--- src/rtl/instr_issue_queue.sv ---
// rtl/instr_issue_queue.sv - instruction FIFO, IR, issue FSM and field decoder ahead of stateMachine
// Optional ILLEGAL_DROP_EN: illegal head entries are dropped and flagged instead of issued.
module instr_issue_queue #(
  parameter int DEPTH = 4
) (
  input  logic                     clk,
  input  logic                     reset,
  input  logic                     in_valid,
  input  logic [15:0]              in_data,
  output logic                     in_ready,
  input  logic                     w,
  input  logic [2:0]               nsel,
  output logic                     s,
  output logic [2:0]               opcode,
  output logic [1:0]               op,
  output logic [1:0]               ALUop,
  output logic [1:0]               shift,
  output logic [2:0]               readnum,
  output logic [2:0]               writenum,
  output logic [15:0]              sximm5,
  output logic [15:0]              sximm8,
  output logic [$clog2(DEPTH):0]   count,
  output logic                     illegal
);

  localparam int PW = $clog2(DEPTH);
  localparam int CW = PW + 1;

  typedef enum logic [1:0] {
    IDLE  = 2'd0,
    ISSUE = 2'd1,
    RUN   = 2'd2
  } state_t;

  state_t          state_q, state_d;
  logic [15:0]     ir_q, ir_d;
  logic [15:0]     mem_q [DEPTH];
  logic [15:0]     mem_d [DEPTH];
  logic [PW-1:0]   wr_ptr_q, wr_ptr_d;
  logic [PW-1:0]   rd_ptr_q, rd_ptr_d;
  logic [CW-1:0]   count_q, count_d;
  logic [15:0]     head;
  logic            push;
  logic            pop;
  logic            head_legal;

  assign head     = mem_q[rd_ptr_q];
  assign in_ready = (count_q != CW'(DEPTH));
  assign push     = in_valid && in_ready;

`ifdef ILLEGAL_DROP_EN
  logic illegal_q, illegal_d;

  // opcode 101 with any op, or opcode 110 with op 00/10 (op[0] clear)
  assign head_legal = (head[15:13] == 3'b101) ||
                      ((head[15:13] == 3'b110) && (head[11] == 1'b0));
  assign illegal    = illegal_q;
`else
  assign head_legal = 1'b1;
  assign illegal    = 1'b0;
`endif

  always_comb begin
    state_d  = state_q;
    ir_d     = ir_q;
    pop      = 1'b0;
`ifdef ILLEGAL_DROP_EN
    illegal_d = illegal_q;
`endif
    unique case (state_q)
      IDLE: begin
        if (w && (count_q != '0)) begin
          pop = 1'b1;
          if (head_legal) begin
            ir_d    = head;
            state_d = ISSUE;
          end else begin
`ifdef ILLEGAL_DROP_EN
            illegal_d = 1'b1;
`endif
          end
        end
      end
      ISSUE: state_d = RUN;
      RUN: begin
        if (w) state_d = IDLE;
      end
      default: state_d = IDLE;
    endcase
  end

  always_comb begin
    mem_d    = mem_q;
    wr_ptr_d = wr_ptr_q;
    rd_ptr_d = rd_ptr_q;
    if (push) begin
      mem_d[wr_ptr_q] = in_data;
      wr_ptr_d        = wr_ptr_q + PW'(1);
    end
    if (pop) begin
      rd_ptr_d = rd_ptr_q + PW'(1);
    end
    count_d = count_q + CW'(push) - CW'(pop);
  end

  always_ff @(posedge clk or negedge reset) begin
    if (!reset) begin
      state_q  <= IDLE;
      ir_q     <= 16'h0000;
      mem_q    <= '{default: 16'h0000};
      wr_ptr_q <= '0;
      rd_ptr_q <= '0;
      count_q  <= '0;
`ifdef ILLEGAL_DROP_EN
      illegal_q <= 1'b0;
`endif
    end else begin
      state_q  <= state_d;
      ir_q     <= ir_d;
      mem_q    <= mem_d;
      wr_ptr_q <= wr_ptr_d;
      rd_ptr_q <= rd_ptr_d;
      count_q  <= count_d;
`ifdef ILLEGAL_DROP_EN
      illegal_q <= illegal_d;
`endif
    end
  end

  assign s      = (state_q == ISSUE);
  assign count  = count_q;
  assign opcode = ir_q[15:13];
  assign op     = ir_q[12:11];
  assign ALUop  = ir_q[12:11];
  assign shift  = ir_q[4:3];
  assign sximm5 = {{11{ir_q[4]}}, ir_q[4:0]};
  assign sximm8 = {{8{ir_q[7]}}, ir_q[7:0]};

  always_comb begin
    unique case (nsel)
      3'b100:  readnum = ir_q[10:8];
      3'b010:  readnum = ir_q[7:5];
      3'b001:  readnum = ir_q[2:0];
      default: readnum = 3'b000;
    endcase
  end

  assign writenum = readnum;

endmodule

--- config.mk ---
export PLATFORM = asap7
export DESIGN_NAME = instr_issue_queue
export DESIGN_NICKNAME = d
export VERILOG_FILES = /design/src/rtl/instr_issue_queue.sv
export SDC_FILE = /design/constraint.sdc
export NUM_CORES = 1
export LEC_CHECK = 0
export BUFFER_PORTS_ARGS = -buffer_cell BUFx2_ASAP7_75t_R
export CAP_MARGIN = 10
export CORE_MARGIN = 0.75
export CORE_UTILIZATION = 53
export CORNER = BC
export CTS_BUF_LIST = BUFx16f_ASAP7_75t_R
export CTS_CLUSTER_SIZE = 10
export DETAILED_ROUTE_END_ITERATION = 6
export GPL_ROUTABILITY_DRIVEN = 0
export PLACE_DENSITY = 0.79
export RECOVER_POWER = 100
export SYNTH_ARGS = -nofsm -noshare
export SYNTH_HDL_FRONTEND = slang
export SYNTH_SLANG_ARGS = --single-unit
--- constraint.sdc ---
# times in ps, capacitances in fF
create_clock -name clk -period 170 [get_ports clk]
set_input_delay 17 -clock clk [delete_from_list [all_inputs] [get_ports clk]]
set_output_delay 17 -clock clk [all_outputs]
set_load 10 [all_outputs]
==> results, run 1 <==
- The count of distinct cell types in the synthesized netlist is 29.
- The full die area is roughly 170 um2.
- The count of placed standard cells in the final layout, fillers left out is ~740.
- At the end of the flow the core is filled with cells to 64.1%.
- The antenna diode count is 0.
- After synthesis, the share of flip-flops with an asynchronous set or reset is 100%.
- The worst-margin pin slew is 134 ps.
- The startpoint type of the worst setup path is a flop.
- By count the netlist is led by DFFASRHQNx1 (89), INVx1 (74), BUFx2 (52).
- Headroom to the max-slew limit came out at 58.2%.
- The overall power is 5.60 mW.
- After detailed routing, the average wire length per cell comes to 1.75 um.
- The root buffer cell is BUFx16f.
- The worst hold path class is in2async.
- Grouping stages by cell kind, the critical path spends the most delay in flip-flops.
- The internal power of the cells totals approximately 3.2 mW.
- The width of the chip is 13.0 um.
- The critical path's largest stage delay is 48 ps.
- The CTS tree is built.
- Cells with a size suffix above 1 make up roughly a third of the layout.
- Compared with the post-synthesis result, the final layout area differs by 19.1%.
- The run finished, with violations left.
- In this run, placement finished with an instance count of 708.
- Each instance of the synthesized netlist takes up on average 0.138 um2.
- The first global-routing pass estimated 2100 um of wire.
- The longest clock path from root to sink contains 2 buffers.
- The worst endpoint data arrival time is 189 ps.
- The slowest stage of the critical path is the DFFASRHQNx1 cell.
- Of the total power, the share spent switching nets is 43.6%.
- After routing, the total negative slack on setup checks comes to 0 ps.
- The max-slew violation count is 0.
- The later pin in the worst-skew pair is clocked with a latency of 38 ps.
- The overall via count from detail_route is about 4800.
- The total wirelength of the detailed-routed design is 1300 um.
- The peak clock frequency supported by timing is 5990 MHz.
- The part of the power in combinational logic is 56.1%.
- The number of maximum-capacitance violations is 0.
- Together, buffers and inverters on the worst path number 1.
- After synthesis the cells add up to 69.9 um2.
- The die is 13.0 um tall.
- After detailed routing, the number of vias per cell comes to 6.46.
- For this design the static power due to leakage is 40.5 nW.
- In this run the power spent charging and discharging nets is 2.44 mW.
- The number of endpoints with negative hold slack in the final report is 1.
- The residual DRC count is 0.
- Entering global routing, the biggest net connects 37 pins.
- The checks that failed: hold timing.
- The first detailed-routing pass ran for 4 iterations.
- The floorplan row count is 42.
- By area the synthesized netlist is led by DFFASRHQNx1 (48%), OA211x2 (6.0%), AO21x1 (5.9%), BUFx2 (5.4%), INVx1 (4.6%).
- The worst setup path is captured at a flop.
- The number of global-route vias before repair came to 4420.
- The clock period minus final worst setup slack is 167 ps.
- VDD sags by at most 22.8 mV.
- For this run, the number of Yosys warnings is 1.
- The share of the Yosys chip area taken by registers is 48.3%.
- Counting every sink on the clock net gives 89.
- DFFASRHQNx1 is the most common cell in the netlist.
- Once the floorplan was initialized, standard cells occupied 53.8% of the core.
- The number of I/O pins is 76.
- The count of buffers inserted at the top-level ports is 74.
- The synthesized design spends more area on one cell type than any other, namely DFFASRHQNx1.
- The number of instances in the synthesized netlist is 507.
- In this run the standard cell core region covers 130 um2.
- The clock power share is between 10% and 20%.
- Walking the worst path, the cells encountered are NAND2x2, OA211x2, BUFx3, AND3x1, AO21x2.
- The final-report setup violation count is 0.
- Setup repair after global routing could not meet its margin everywhere.
- The total overflow left after global routing is 0.
- Global routing used 9.94% of the available tracks across all layers.
- The net count reported at finish is 678.
- The start-to-end type of the worst setup path is reg2reg.
- The number of H-tree levels is 3.
- The dominant synthesized flop cell is DFFASRHQNx1.
- The detail route stage leaves a number of antenna-violating nets equal to 0.
- After layout, the worst path uses 98.3% of the clock period.
- Clock-pin slew was measured on the worst setup and hold paths at between 9 and 10 ps.
- The synthesized design contains roughly 90 register bits.
- Along the worst path, the maximum fanout reaches 7.
- On the final layout, the worst hold slack is -0.822 ps.
- The HPWL reported at the end of detailed placement is 954 um.
- In this run the power density over the cells is slightly below 70000 mW/mm2.
- TritonCTS created 9 clock buffers.
- The sequential fraction of design power is 29.2%.
- The first routing iteration left approximately 170 violations.
- The data required time at the worst endpoint is 192 ps.
- The fraction of post-synthesis cell area in the top cell type by area is 48.3%.
- Across the routed clock network, the largest skew measured is approximately 3.8 ps.
routing by layer:
layer,part of all wire (%),routed length [um],GRT usage (%)
M7,0,0,0
M6,0,0,0
M5,3.4,44,3.49
M4,11,149,1.37
M3,50,658,21.1
M2,35,452,22.7
worst reg2reg max path: stages (launching register included):
cell and delay [ps]:
DFFASRHQNx1 48, NAND2x2 20, OA211x2 32, BUFx3 20, AND3x1 21, AO21x2 13
final cells by class:
cell class / count / area (um2)
fillers: 631 / 46.6
clock buffers: 9 / 2.89
well taps: 84 / 2.45
clock inverters: 7 / 0.467
flip-flops and latches: 89 / 33.7
repair buffers: 123 / 10.1
tie cells: 90 / 3.94
inverters: 76 / 3.37
multi-input cells: 266 / 26.3
placed cells by master, fill, tap and decap left out, types with 3 or more instances in the layout:
| cell | netlist | routed |
|---|---|---|
| AND3x1 | 33 | 33 |
| NAND2x2 | 4 | 4 |
| XNOR2x2 | 5 | 5 |
| TIEHIx1 | 1 | 89 |
| NOR2x1 | 35 | 35 |
| OA21x2 | 19 | 19 |
| NAND2x1 | 34 | 34 |
| OAI22x1 | 3 | 3 |
| AO21x1 | 47 | 47 |
| BUFx3 | 8 | 18 |
| OR3x1 | 18 | 18 |
| INVx3 | 1 | 3 |
| BUFx16f | 0 | 9 |
| OA22x2 | 3 | 3 |
| BUFx2 | 52 | 92 |
| INVx1 | 74 | 76 |
| BUFx6f | 11 | 11 |
| AO21x2 | 19 | 19 |
| DFFASRHQNx1 | 89 | 89 |
| OA211x2 | 36 | 36 |
per-stage QoR:
stage	setup slack [ps]	area, um2
after detailed placement	0.357	78.4
after floorplan	-9.55	73.9
final	2.92	83.2
after global routing	-0.747	83.2
after CTS	3.40	83.1
after global placement	3.13	78.4
registers in the layout (all words and copies together) (netlist names):
signal,flops
ir_q,16
wr_ptr_q,2
mem_q,64
rd_ptr_q,2
state_q,2
count,3
cells by family after synthesis:
| logic type | synth area share, % |
|---|---|
| buffers and inverters | 14.0 |
| AND/OR/NAND/NOR | 17.1 |
| AO/OA/AOI/OAI | 18.9 |
| flip-flops | 48.3 |
| XOR/XNOR | 1.65 |
| other | 0.125 |
timing repair:
action                                 in CTS  in global routing
resized for setup                           0                  4
pin swaps                                   0                  7
setup endpoints to repair                  11                 23
endpoints found under the hold margin      55                  0
hold buffers                               17                  0
setup buffers                               1                  2
power by group through the flow:
stage	clock network [mW]	registers (mW)	logic (mW)
floorplan	0	1.63	2.83
global placement	0	1.65	3.06
detailed placement	0	1.66	3.09
CTS	0.826	1.64	3.13
global route	0.848	1.66	3.26
finish	0.820	1.64	3.15
worst paths after layout:
check                           cells after the start  slack, ps          to       from
worst max-delay path                                5          3   mem_q[23]   count[1]
worst min-delay path                                2       -0.8   mem_q[55]      reset
worst max register to register                      5          3   mem_q[23]   count[1]
worst min register to register                      2         49   mem_q[43]  mem_q[43]
max in group asynchronous                           3         70   mem_q[15]      reset
min in group clk                                    3          3  state_q[1]          w
Power figures use the tool's default switching activity.
==> run 2: changes to the inputs <==
Settings changed: PLACE_DENSITY 0.79 to not set, PLACE_DENSITY_LB_ADDON set to 0.05.
==> run 2 against run 1 <==
- the run ends with slew limit unresolved
- via count shrank 1.4%
- fmax grew 0.39%
- critical endpoint is now mem_q[26]
- first-iteration DRC count shrank 15%
- critical path type unchanged
- final area grew 1.1%
- sequential share of layout area shrank 0.44 points
- register-to-register slack is essentially flat
- clock power shrank 1%
- non-clock buffer count grew 7
- die area is the same
- critical path depth shrank 2
- total power grew 1.6%
==> results, run 2 (same netlist as run 1, synthesis figures left out) <==
- Result of the run: finished, violations left (unchanged).
- Violated checks: slew limit (was hold timing).
- The overall via count from detail_route is 4740 (was 4807).
- The clock period minus final worst setup slack is 166 ps (was 167 ps).
- The share of cells above drive strength 1 is 36.0% (was 34.8%).
- The net count reported at finish is 685 (was 678).
- The slack of the critical path came to 3.57 ps (was 2.92 ps).
- The number of cells on the critical path is 3 (was 5).
- The number of endpoints with negative hold slack in the final report is 0 (was 1).
- The clock net sink count is 89 (unchanged).
- The number of I/O pins came to 76 (unchanged).
- The HPWL reported at the end of detailed placement came to 964 um (was 954 um).
- The number of global-route vias before repair is 4397 (was 4420).
- The global routing usage on M2 came to 26.0% (was 22.7%).
- The length of the first detailed-routing pass in iterations is 4 (unchanged).
- The antenna diode count is 0 (unchanged).
- The worst-margin pin slew is 326 ps (was 134 ps).
- The wire length per cell after detailed routing is 1.78 um (was 1.75 um).
- The number of H-tree levels came to 3 (unchanged).
- The initial core utilization is 53.8% (unchanged).
- The overall die height is 13.0 um (unchanged).
- The power density over the cells is 67700 mW/mm2 (was 67300 mW/mm2).
- The critical path's largest stage delay is 53 ps (was 48 ps).
- The CTS tree is built (unchanged).
- The full die area is 169 um2 (unchanged).
- The area overhead of the layout relative to synthesis is 20.4% (was 19.1%).
- The launching element of the worst setup path is wr_ptr_q[0] (was count[1]).
- The number of cells on the worst hold path is 3.
- The worst-case headroom to the max-slew limit is -1.97% (was 58.2%).
- The global route total overflow was 0 (unchanged).
- The maximum number of pins on one net before global-route repair was 90 (was 37).
- The data required time at the worst endpoint was 192 ps (about the same).
- The global-route wire length before repair was 2140 um (was 2100 um).
- The count of buffers inserted at the top-level ports is 74 (unchanged).
- The max-slew violation count is 22 (was 0).
- The number of clock buffers inserted by TritonCTS came to 9 (unchanged).
- The kind of end point of the critical path is a flop (unchanged).
- In this run the most critical hold path is launched from in_data[11].
- The all-layer global routing usage is 10.2% (was 9.94%).
- The final-report setup violation count is 0 (unchanged).
- The ratio of final minimum period to clock period is 97.9% (was 98.3%).
- The cell family contributing the most delay on the critical path is compound AO/OA/AOI/OAI gates (was flip-flops).
- The count of buffering cells on the critical path with inverters included is 0 (was 1).
- The share of the core filled with cells was 64.8% (was 64.1%).
- The floorplan row count is 42 (unchanged).
- The final setup skew is 3.22 ps (was 3.78 ps).
- The most used routing layer in global routing was M2 (unchanged).
- The overall power is 5.69 mW (was 5.60 mW).
- The maximum vdd drop was 25.2 mV (was 22.8 mV).
- The number of flip-flops under the largest register name is 64 (unchanged).
- The total wirelength of the detailed-routed design was 1340 um (was 1300 um).
- The worst setup slack before clock tree synthesis is -0.698 ps (was 0.357 ps).
- The peak clock frequency supported by timing came to 6010 MHz (was 5990 MHz).
- The residual DRC count is 0 (unchanged).
- The worst hold path class is in2reg (was in2async).
- The area of all placed cells without fillers is 84.1 um2 (was 83.2 um2).
- The width of the chip is 13.0 um (unchanged).
- Highest-count cells in the layout ignoring fill and taps: BUFx2 (92), DFFASRHQNx1 (89), TIEHIx1 (89), INVx1 (73), AO21x1 (47) (was BUFx2 (92), DFFASRHQNx1 (89), TIEHIx1 (89), INVx1 (76), AO21x1 (47)).
- The routing usage on M4 is 2.19% (was 1.37%).
- The count of filler cells inserted in the layout is 717 (was 631).
- The remaining antenna violation count came to 0 (unchanged).
- The maximum fanout encountered on the critical timing path is 16 (was 7).
- The root buffer cell is BUFx16f (unchanged).
- The most common cell after layout, fill and taps aside is BUFx2 (unchanged).
- The worst endpoint data arrival time is 189 ps (about the same).
- The total core area is 130 um2 (unchanged).
- The worst reg-to-reg path cell count is 3 (was 5).
- The M3 capacity usage during global routing is 19.1% (was 21.1%).
- The startpoint type of the worst setup path is a flop (unchanged).
- The DRC marker count from the first detailed-route iteration is 144 (was 169).
- The placed standard-cell area is 79.2 um2 (was 78.4 um2).
- The clock input transition at the sequential cells of the worst setup and hold paths was 9 ps (about the same).
- The standard cell with the maximum stage delay on the critical path is DFFASRHQNx1 (unchanged).
- The register with the most flip-flops is mem_q (unchanged).
- The maximum buffer depth of the clock tree is 2 (unchanged).
- The reg-to-reg startpoint is wr_ptr_q[0] (was count[1]).
- The post-detailed-route via-to-cell ratio is 6.31 (was 6.46).
- The number of maximum-capacitance violations was 0 (unchanged).
- Unrepaired setup endpoints after global routing: false (was true).
- Cell breakdown of the critical path: OA211x2, NAND2x2, AO21x2 (was NAND2x2, OA211x2, BUFx3, AND3x1, AO21x2).
- The start-to-end type of the worst setup path is reg2reg (unchanged).
- The clock latency on the worst-skew pair is 38 ps (about the same).
- The leakage power total is 41.4 nW (was 40.5 nW).
[run 2: path summary, 6_finish.rpt]
check | to | slack, ps
max reg2reg | mem_q[26] | 4
min reg2reg | mem_q[40] | 48
min | mem_q[11] | 8
max in group asynchronous | mem_q[14] | 50
min in group asynchronous | ir_q[13] | 45
max | mem_q[26] | 4
[run 2: report_power, final]
part	switching [mW]	leakage (nW)	internal, mW
clock	0.318	3.15	0.492
combinational	1.87	28.0	1.37
sequential	0.270	10.3	1.37
total	2.46	41.4	3.23
[run 2: routing by layer]
layer	share of wire (%)	routed length [um]	vias up
M1	-	-	1813
M2	41	556	2603
M3	46	620	273
M4	9.0	120	51
M5	3.3	44	0
M6	0	0	0
M7	0	0	-
[run 2: timing repair]
action / CTS / global route
setup buffers: 2 / 3
hold buffers: 17 / 0
endpoints found under the setup margin: 22 / 26
hold endpoints to repair: 34 / 0
resized for setup: 0 / 4
pin swaps: 0 / 2
[run 2: final cells by class]
type	count	area [um2]	share of cell area [%]
Clock buffer	9	2.89	3.43
Multi-Input combinational cell	266	26.3	31.2
Sequential cell	89	33.7	40.1
Inverter	76	3.40	4.04
Clock inverter	7	0.394	0.468
Timing Repair Buffer	130	11.1	13.2
Tie cell	90	3.94	4.68
Tap cell	84	2.45	2.91
[run 2: through the flow]
step | TNS (ps) | cells | hold WS (ps)
2_1_floorplan | -191 | 595 | 0.0965
3_3_place_gp | 0 | 713 | 36.0
3_5_place_dp | -5.43 | 713 | 36.0
4_1_cts | 0 | 748 | 5.92
5_1_grt | 0 | 751 | 6.64
6_report | 0 | 751 | 8.22
[run 2: worst min-delay path: stages]
cell and delay (ps):
BUFx2 10, BUFx2 14, AO21x1 15
==> run 3: changes to the inputs <==
--- a/config.mk
+++ b/config.mk
@@ -7,2 +7,3 @@
 export LEC_CHECK = 0
+export ABC_AREA = 1
 export BUFFER_PORTS_ARGS = -buffer_cell BUFx2_ASAP7_75t_R
==> constraint.sdc (replaced) <==
# times in ps, capacitances in fF
create_clock -name clk -period 170 [get_ports clk]
set_input_delay 25.5 -clock clk [delete_from_list [all_inputs] [get_ports clk]]
set_output_delay 25.5 -clock clk [all_outputs]
set_load 10 [all_outputs]
==> run 3 against run 2 <==
- the run ends with slew limit, setup timing unresolved
- clock skew grew 1.0 ps
- count of clock-buffer cells in the layout unchanged
- wire length grew 2.9%
- combinational power increased by 12%
- final area rose by 6.3%
- final cell count down 0.13%
- synthesized area rose by 0.94%
- die area increased by 0.83%
- critical path type unchanged
- largest cell class unchanged
==> results, run 3 <==
- The global-route wire length before repair is 2190 um (was 2140 um).
- The number of H-tree levels is 3 (unchanged).
- The full die area is 170 um2 (was 169 um2).
- The wire length per cell after detailed routing is 1.84 um (was 1.78 um).
- The total wirelength of the detailed-routed design was 1380 um (was 1340 um).
- The peak clock frequency supported by timing is 5450 MHz (was 6010 MHz).
- The slack of the critical path is -13.4 ps (was 3.57 ps).
- The floorplan row count came to 42 (unchanged).
- The data required time at the worst endpoint is 194 ps (was 192 ps).
- The maximum vdd drop was 25.7 mV (was 25.2 mV).
- The maximum buffer depth of the clock tree is 2 (unchanged).
- The mean area per synthesized cell came to 0.141 um2 (was 0.138 um2).
- The root buffer cell is BUFx16f (unchanged).
- Result of the run: finished, violations left (unchanged).
- The launching element of the worst setup path is count[1] (was wr_ptr_q[0]).
- The overall power is 6.12 mW (was 5.69 mW).
- The total core area was 130 um2 (about the same).
- The count of buffering cells on the critical path with inverters included is 1 (was 0).
- The kind of end point of the critical path is a flop (unchanged).
- The count of placed standard cells in the final layout, fillers left out is 750 (was 751).
- The startpoint type of the worst setup path is a flop (unchanged).
- The length of the first detailed-routing pass in iterations is 4 (unchanged).
- The dominant synthesized flop cell is DFFASRHQNx1 (unchanged).
- The netlist area before placement came to 70.6 um2 (was 69.9 um2).
- The fraction of post-synthesis cell area in the top cell type by area is 47.8% (was 48.3%).
- The final setup skew is 4.27 ps (was 3.22 ps).
- The power density over the cells was 68400 mW/mm2 (was 67700 mW/mm2).
- The area fraction in compound gates after synthesis is 25.0% (was 18.9%).
- The antenna diode count is 0 (unchanged).
- The synthesized-area fraction occupied by and/or/nand/nor cells is 13.7% (was 17.1%).
- The ratio of final minimum period to clock period is 108% (was 97.9%).
- Violated checks: slew limit, setup timing (was slew limit).
- Counting stages on the worst path, the most repeated cell is NAND2x2.
- The number of global-route vias before repair was 4481 (was 4397).
- The maximum number of pins on one net before global-route repair came to 90 (unchanged).
- The register with the most flip-flops was mem_q (unchanged).
- The post-detailed-route via-to-cell ratio is 6.46 (was 6.31).
- The standard cell with the maximum stage delay on the critical path is DFFASRHQNx1 (unchanged).
- The start-to-end type of the worst setup path is reg2reg (unchanged).
- The cell family contributing the most delay on the critical path is simple AND/OR/NAND/NOR gates (was compound AO/OA/AOI/OAI gates).
- Unrepaired setup endpoints after global routing: true (was false).
- Synth top area cells: DFFASRHQNx1 (48%), AO21x1 (8.9%), OAI21x1 (7.3%), NAND2x1 (6.9%), OA21x2 (6.7%) (was DFFASRHQNx1 (48%), OA211x2 (6.0%), AO21x1 (5.9%), BUFx2 (5.4%), INVx1 (4.6%)).
- The number of I/O pins was 76 (unchanged).
- The number of instances in the synthesized netlist is 500 (was 507).
- The worst setup slack before clock tree synthesis is -6.27 ps (was -0.698 ps).
- The number of endpoints with negative hold slack in the final report is 0 (unchanged).
- The worst endpoint data arrival time was 207 ps (was 189 ps).
- The clock input transition at the sequential cells of the worst setup and hold paths is 10 ps (was 9 ps).
- The total of hold buffers inserted after clock tree synthesis is 0 (was 17).
- The largest family of logic cells by synthesized area is compound AO/OA/AOI/OAI gates (unchanged).
- The global route total overflow is 0 (unchanged).
- The area overhead of the layout relative to synthesis is 26.8% (was 20.4%).
- The residual DRC count is 0 (unchanged).
- The count of buffers inserted at the top-level ports is 74 (unchanged).
- The net count reported at finish is 684 (was 685).
- The reg-to-reg startpoint is count[1] (was wr_ptr_q[0]).
- The adder and majority gate portion of the synthesized area is 0% (unchanged).
- The DRC marker count from the first detailed-route iteration is 105 (was 144).
- The final-report setup violation count was 84 (was 0).
- Highest-count cells in the layout ignoring fill and taps: DFFASRHQNx1 (89), TIEHIx1 (89), AO21x1 (69), BUFx2 (65), INVx1 (57) (was BUFx2 (92), DFFASRHQNx1 (89), TIEHIx1 (89), INVx1 (73), AO21x1 (47)).
- The number of flip-flops under the largest register name was 64 (unchanged).
- The overall via count from detail_route is 4846 (was 4740).
- The number of maximum-capacitance violations is 0 (unchanged).
- The CTS tree is built (unchanged).
- The number of warnings printed during yosys synthesis is 1 (unchanged).
- The width of the chip came to 13.0 um (about the same).
- The remaining antenna violation count is 0 (unchanged).
- The count of distinct cell types in the synthesized netlist is 27 (was 29).
- The number of cells in the design after placement was 709 (was 713).
- The post-synthesis sequential area ratio is 47.8% (was 48.3%).
- The clock net sink count is 89 (unchanged).
- Most frequent cells after synthesis: DFFASRHQNx1 (89), AO21x1 (72), BUFx2 (62) (was DFFASRHQNx1 (89), INVx1 (74), BUFx2 (52)).
- The share of cells above drive strength 1 is 39.5% (was 36.0%).
- The overall die height is 13.0 um (about the same).
- Cell breakdown of the critical path: NAND2x2, OAI21x1, NOR2x2, NAND2x2, BUFx6f, NAND2x2, OA21x2 (was OA211x2, NAND2x2, AO21x2).
- The critical path's largest stage delay is 54 ps (was 53 ps).
- The initial core utilization came to 54.1% (was 53.8%).
- The cell taking the most area after synthesis is DFFASRHQNx1 (unchanged).
- The fraction of synthesis flops using an asynchronous set or reset pin is 100% (unchanged).
- The post-synthesis register bit count is 89 (unchanged).
- The setup TNS after final layout is -629 ps (was 0 ps).
- The clock period minus final worst setup slack is 183 ps (was 166 ps).
- The max-slew violation count came to 64 (was 22).
- The beginning of the worst hold path is in_data[2] (was in_data[11]).
- The most common cell in the netlist is DFFASRHQNx1 (unchanged).
- The worst-margin pin slew came to 388 ps (was 326 ps).
- The all-layer global routing usage is 10.4% (was 10.2%).
- The number of clock buffers inserted by TritonCTS is 9 (unchanged).
- The leakage power total is 47.9 nW (was 41.4 nW).
- The worst-case headroom to the max-slew limit is -21.1% (was -1.97%).
- The HPWL reported at the end of detailed placement was 914 um (was 964 um).
- The worst hold path class is in2reg (unchanged).
- The xor/xnor share of the synthesized area is 1.59% (was 1.65%).
- The clock latency on the worst-skew pair is 39 ps (was 38 ps).
- The maximum fanout encountered on the critical timing path is 7 (was 16).
## run 3: metal layers
layer / routed length (um) / track usage (%)
M6: 0 / 0
M2: 506 / 24.4
M4: 135 / 2.39
M5: 37 / 2.60
M3: 700 / 21.5
M7: 0 / 0
## run 3: layout make-up
type / instances / area (um2)
fillers: 655 / 41.0
flip-flops and latches: 89 / 33.7
multi-input cells: 279 / 30.5
repair buffers: 134 / 13.0
tie cells: 90 / 3.94
clock buffers: 9 / 2.89
inverters: 58 / 2.61
well taps: 84 / 2.45
clock inverters: 7 / 0.394
## run 3: path summary, 6_finish.rpt
path / to / slack [ps] / depth (start not counted)
max in group asynchronous: ir_q[0] / 28 / 2
worst max-delay path: mem_q[9] / -13 / 7
min in group asynchronous: mem_q[39] / 30 / 2
worst min-delay path: mem_q[34] / 3 / 2
worst max register to register: mem_q[9] / -13 / 7
worst min register to register: ir_q[11] / 41 / 1
## run 3: through the flow
stage	utilization [%]	hold WS, ps	instance area [um2]
2_1_floorplan	-	8.60	75.4
3_3_place_gp	61.8	40.0	80.6
3_5_place_dp	61.8	39.9	80.6
4_1_cts	67.1	2.38	87.5
5_1_grt	68.6	2.05	89.5
6_report	68.6	2.78	89.5
## run 3: report_power, final
part | total [mW] | internal (mW) | switching [mW]
sequential | 1.67 | 1.38 | 0.293
combinational | 3.64 | 1.53 | 2.11
clock | 0.809 | 0.492 | 0.317
## run 3: kinds of logic after synthesis
group | Yosys count
flip-flops | 89
buffers and inverters | 130
other | 2
AO/OA/AOI/OAI | 173
XOR/XNOR | 7
AND/OR/NAND/NOR | 99
## run 3: what timing repair did
item	CTS	global route
gates resized for setup	59	36
endpoints found under the setup margin	87	90
pin swaps	10	15
setup buffers	15	4
gates cloned	5	2
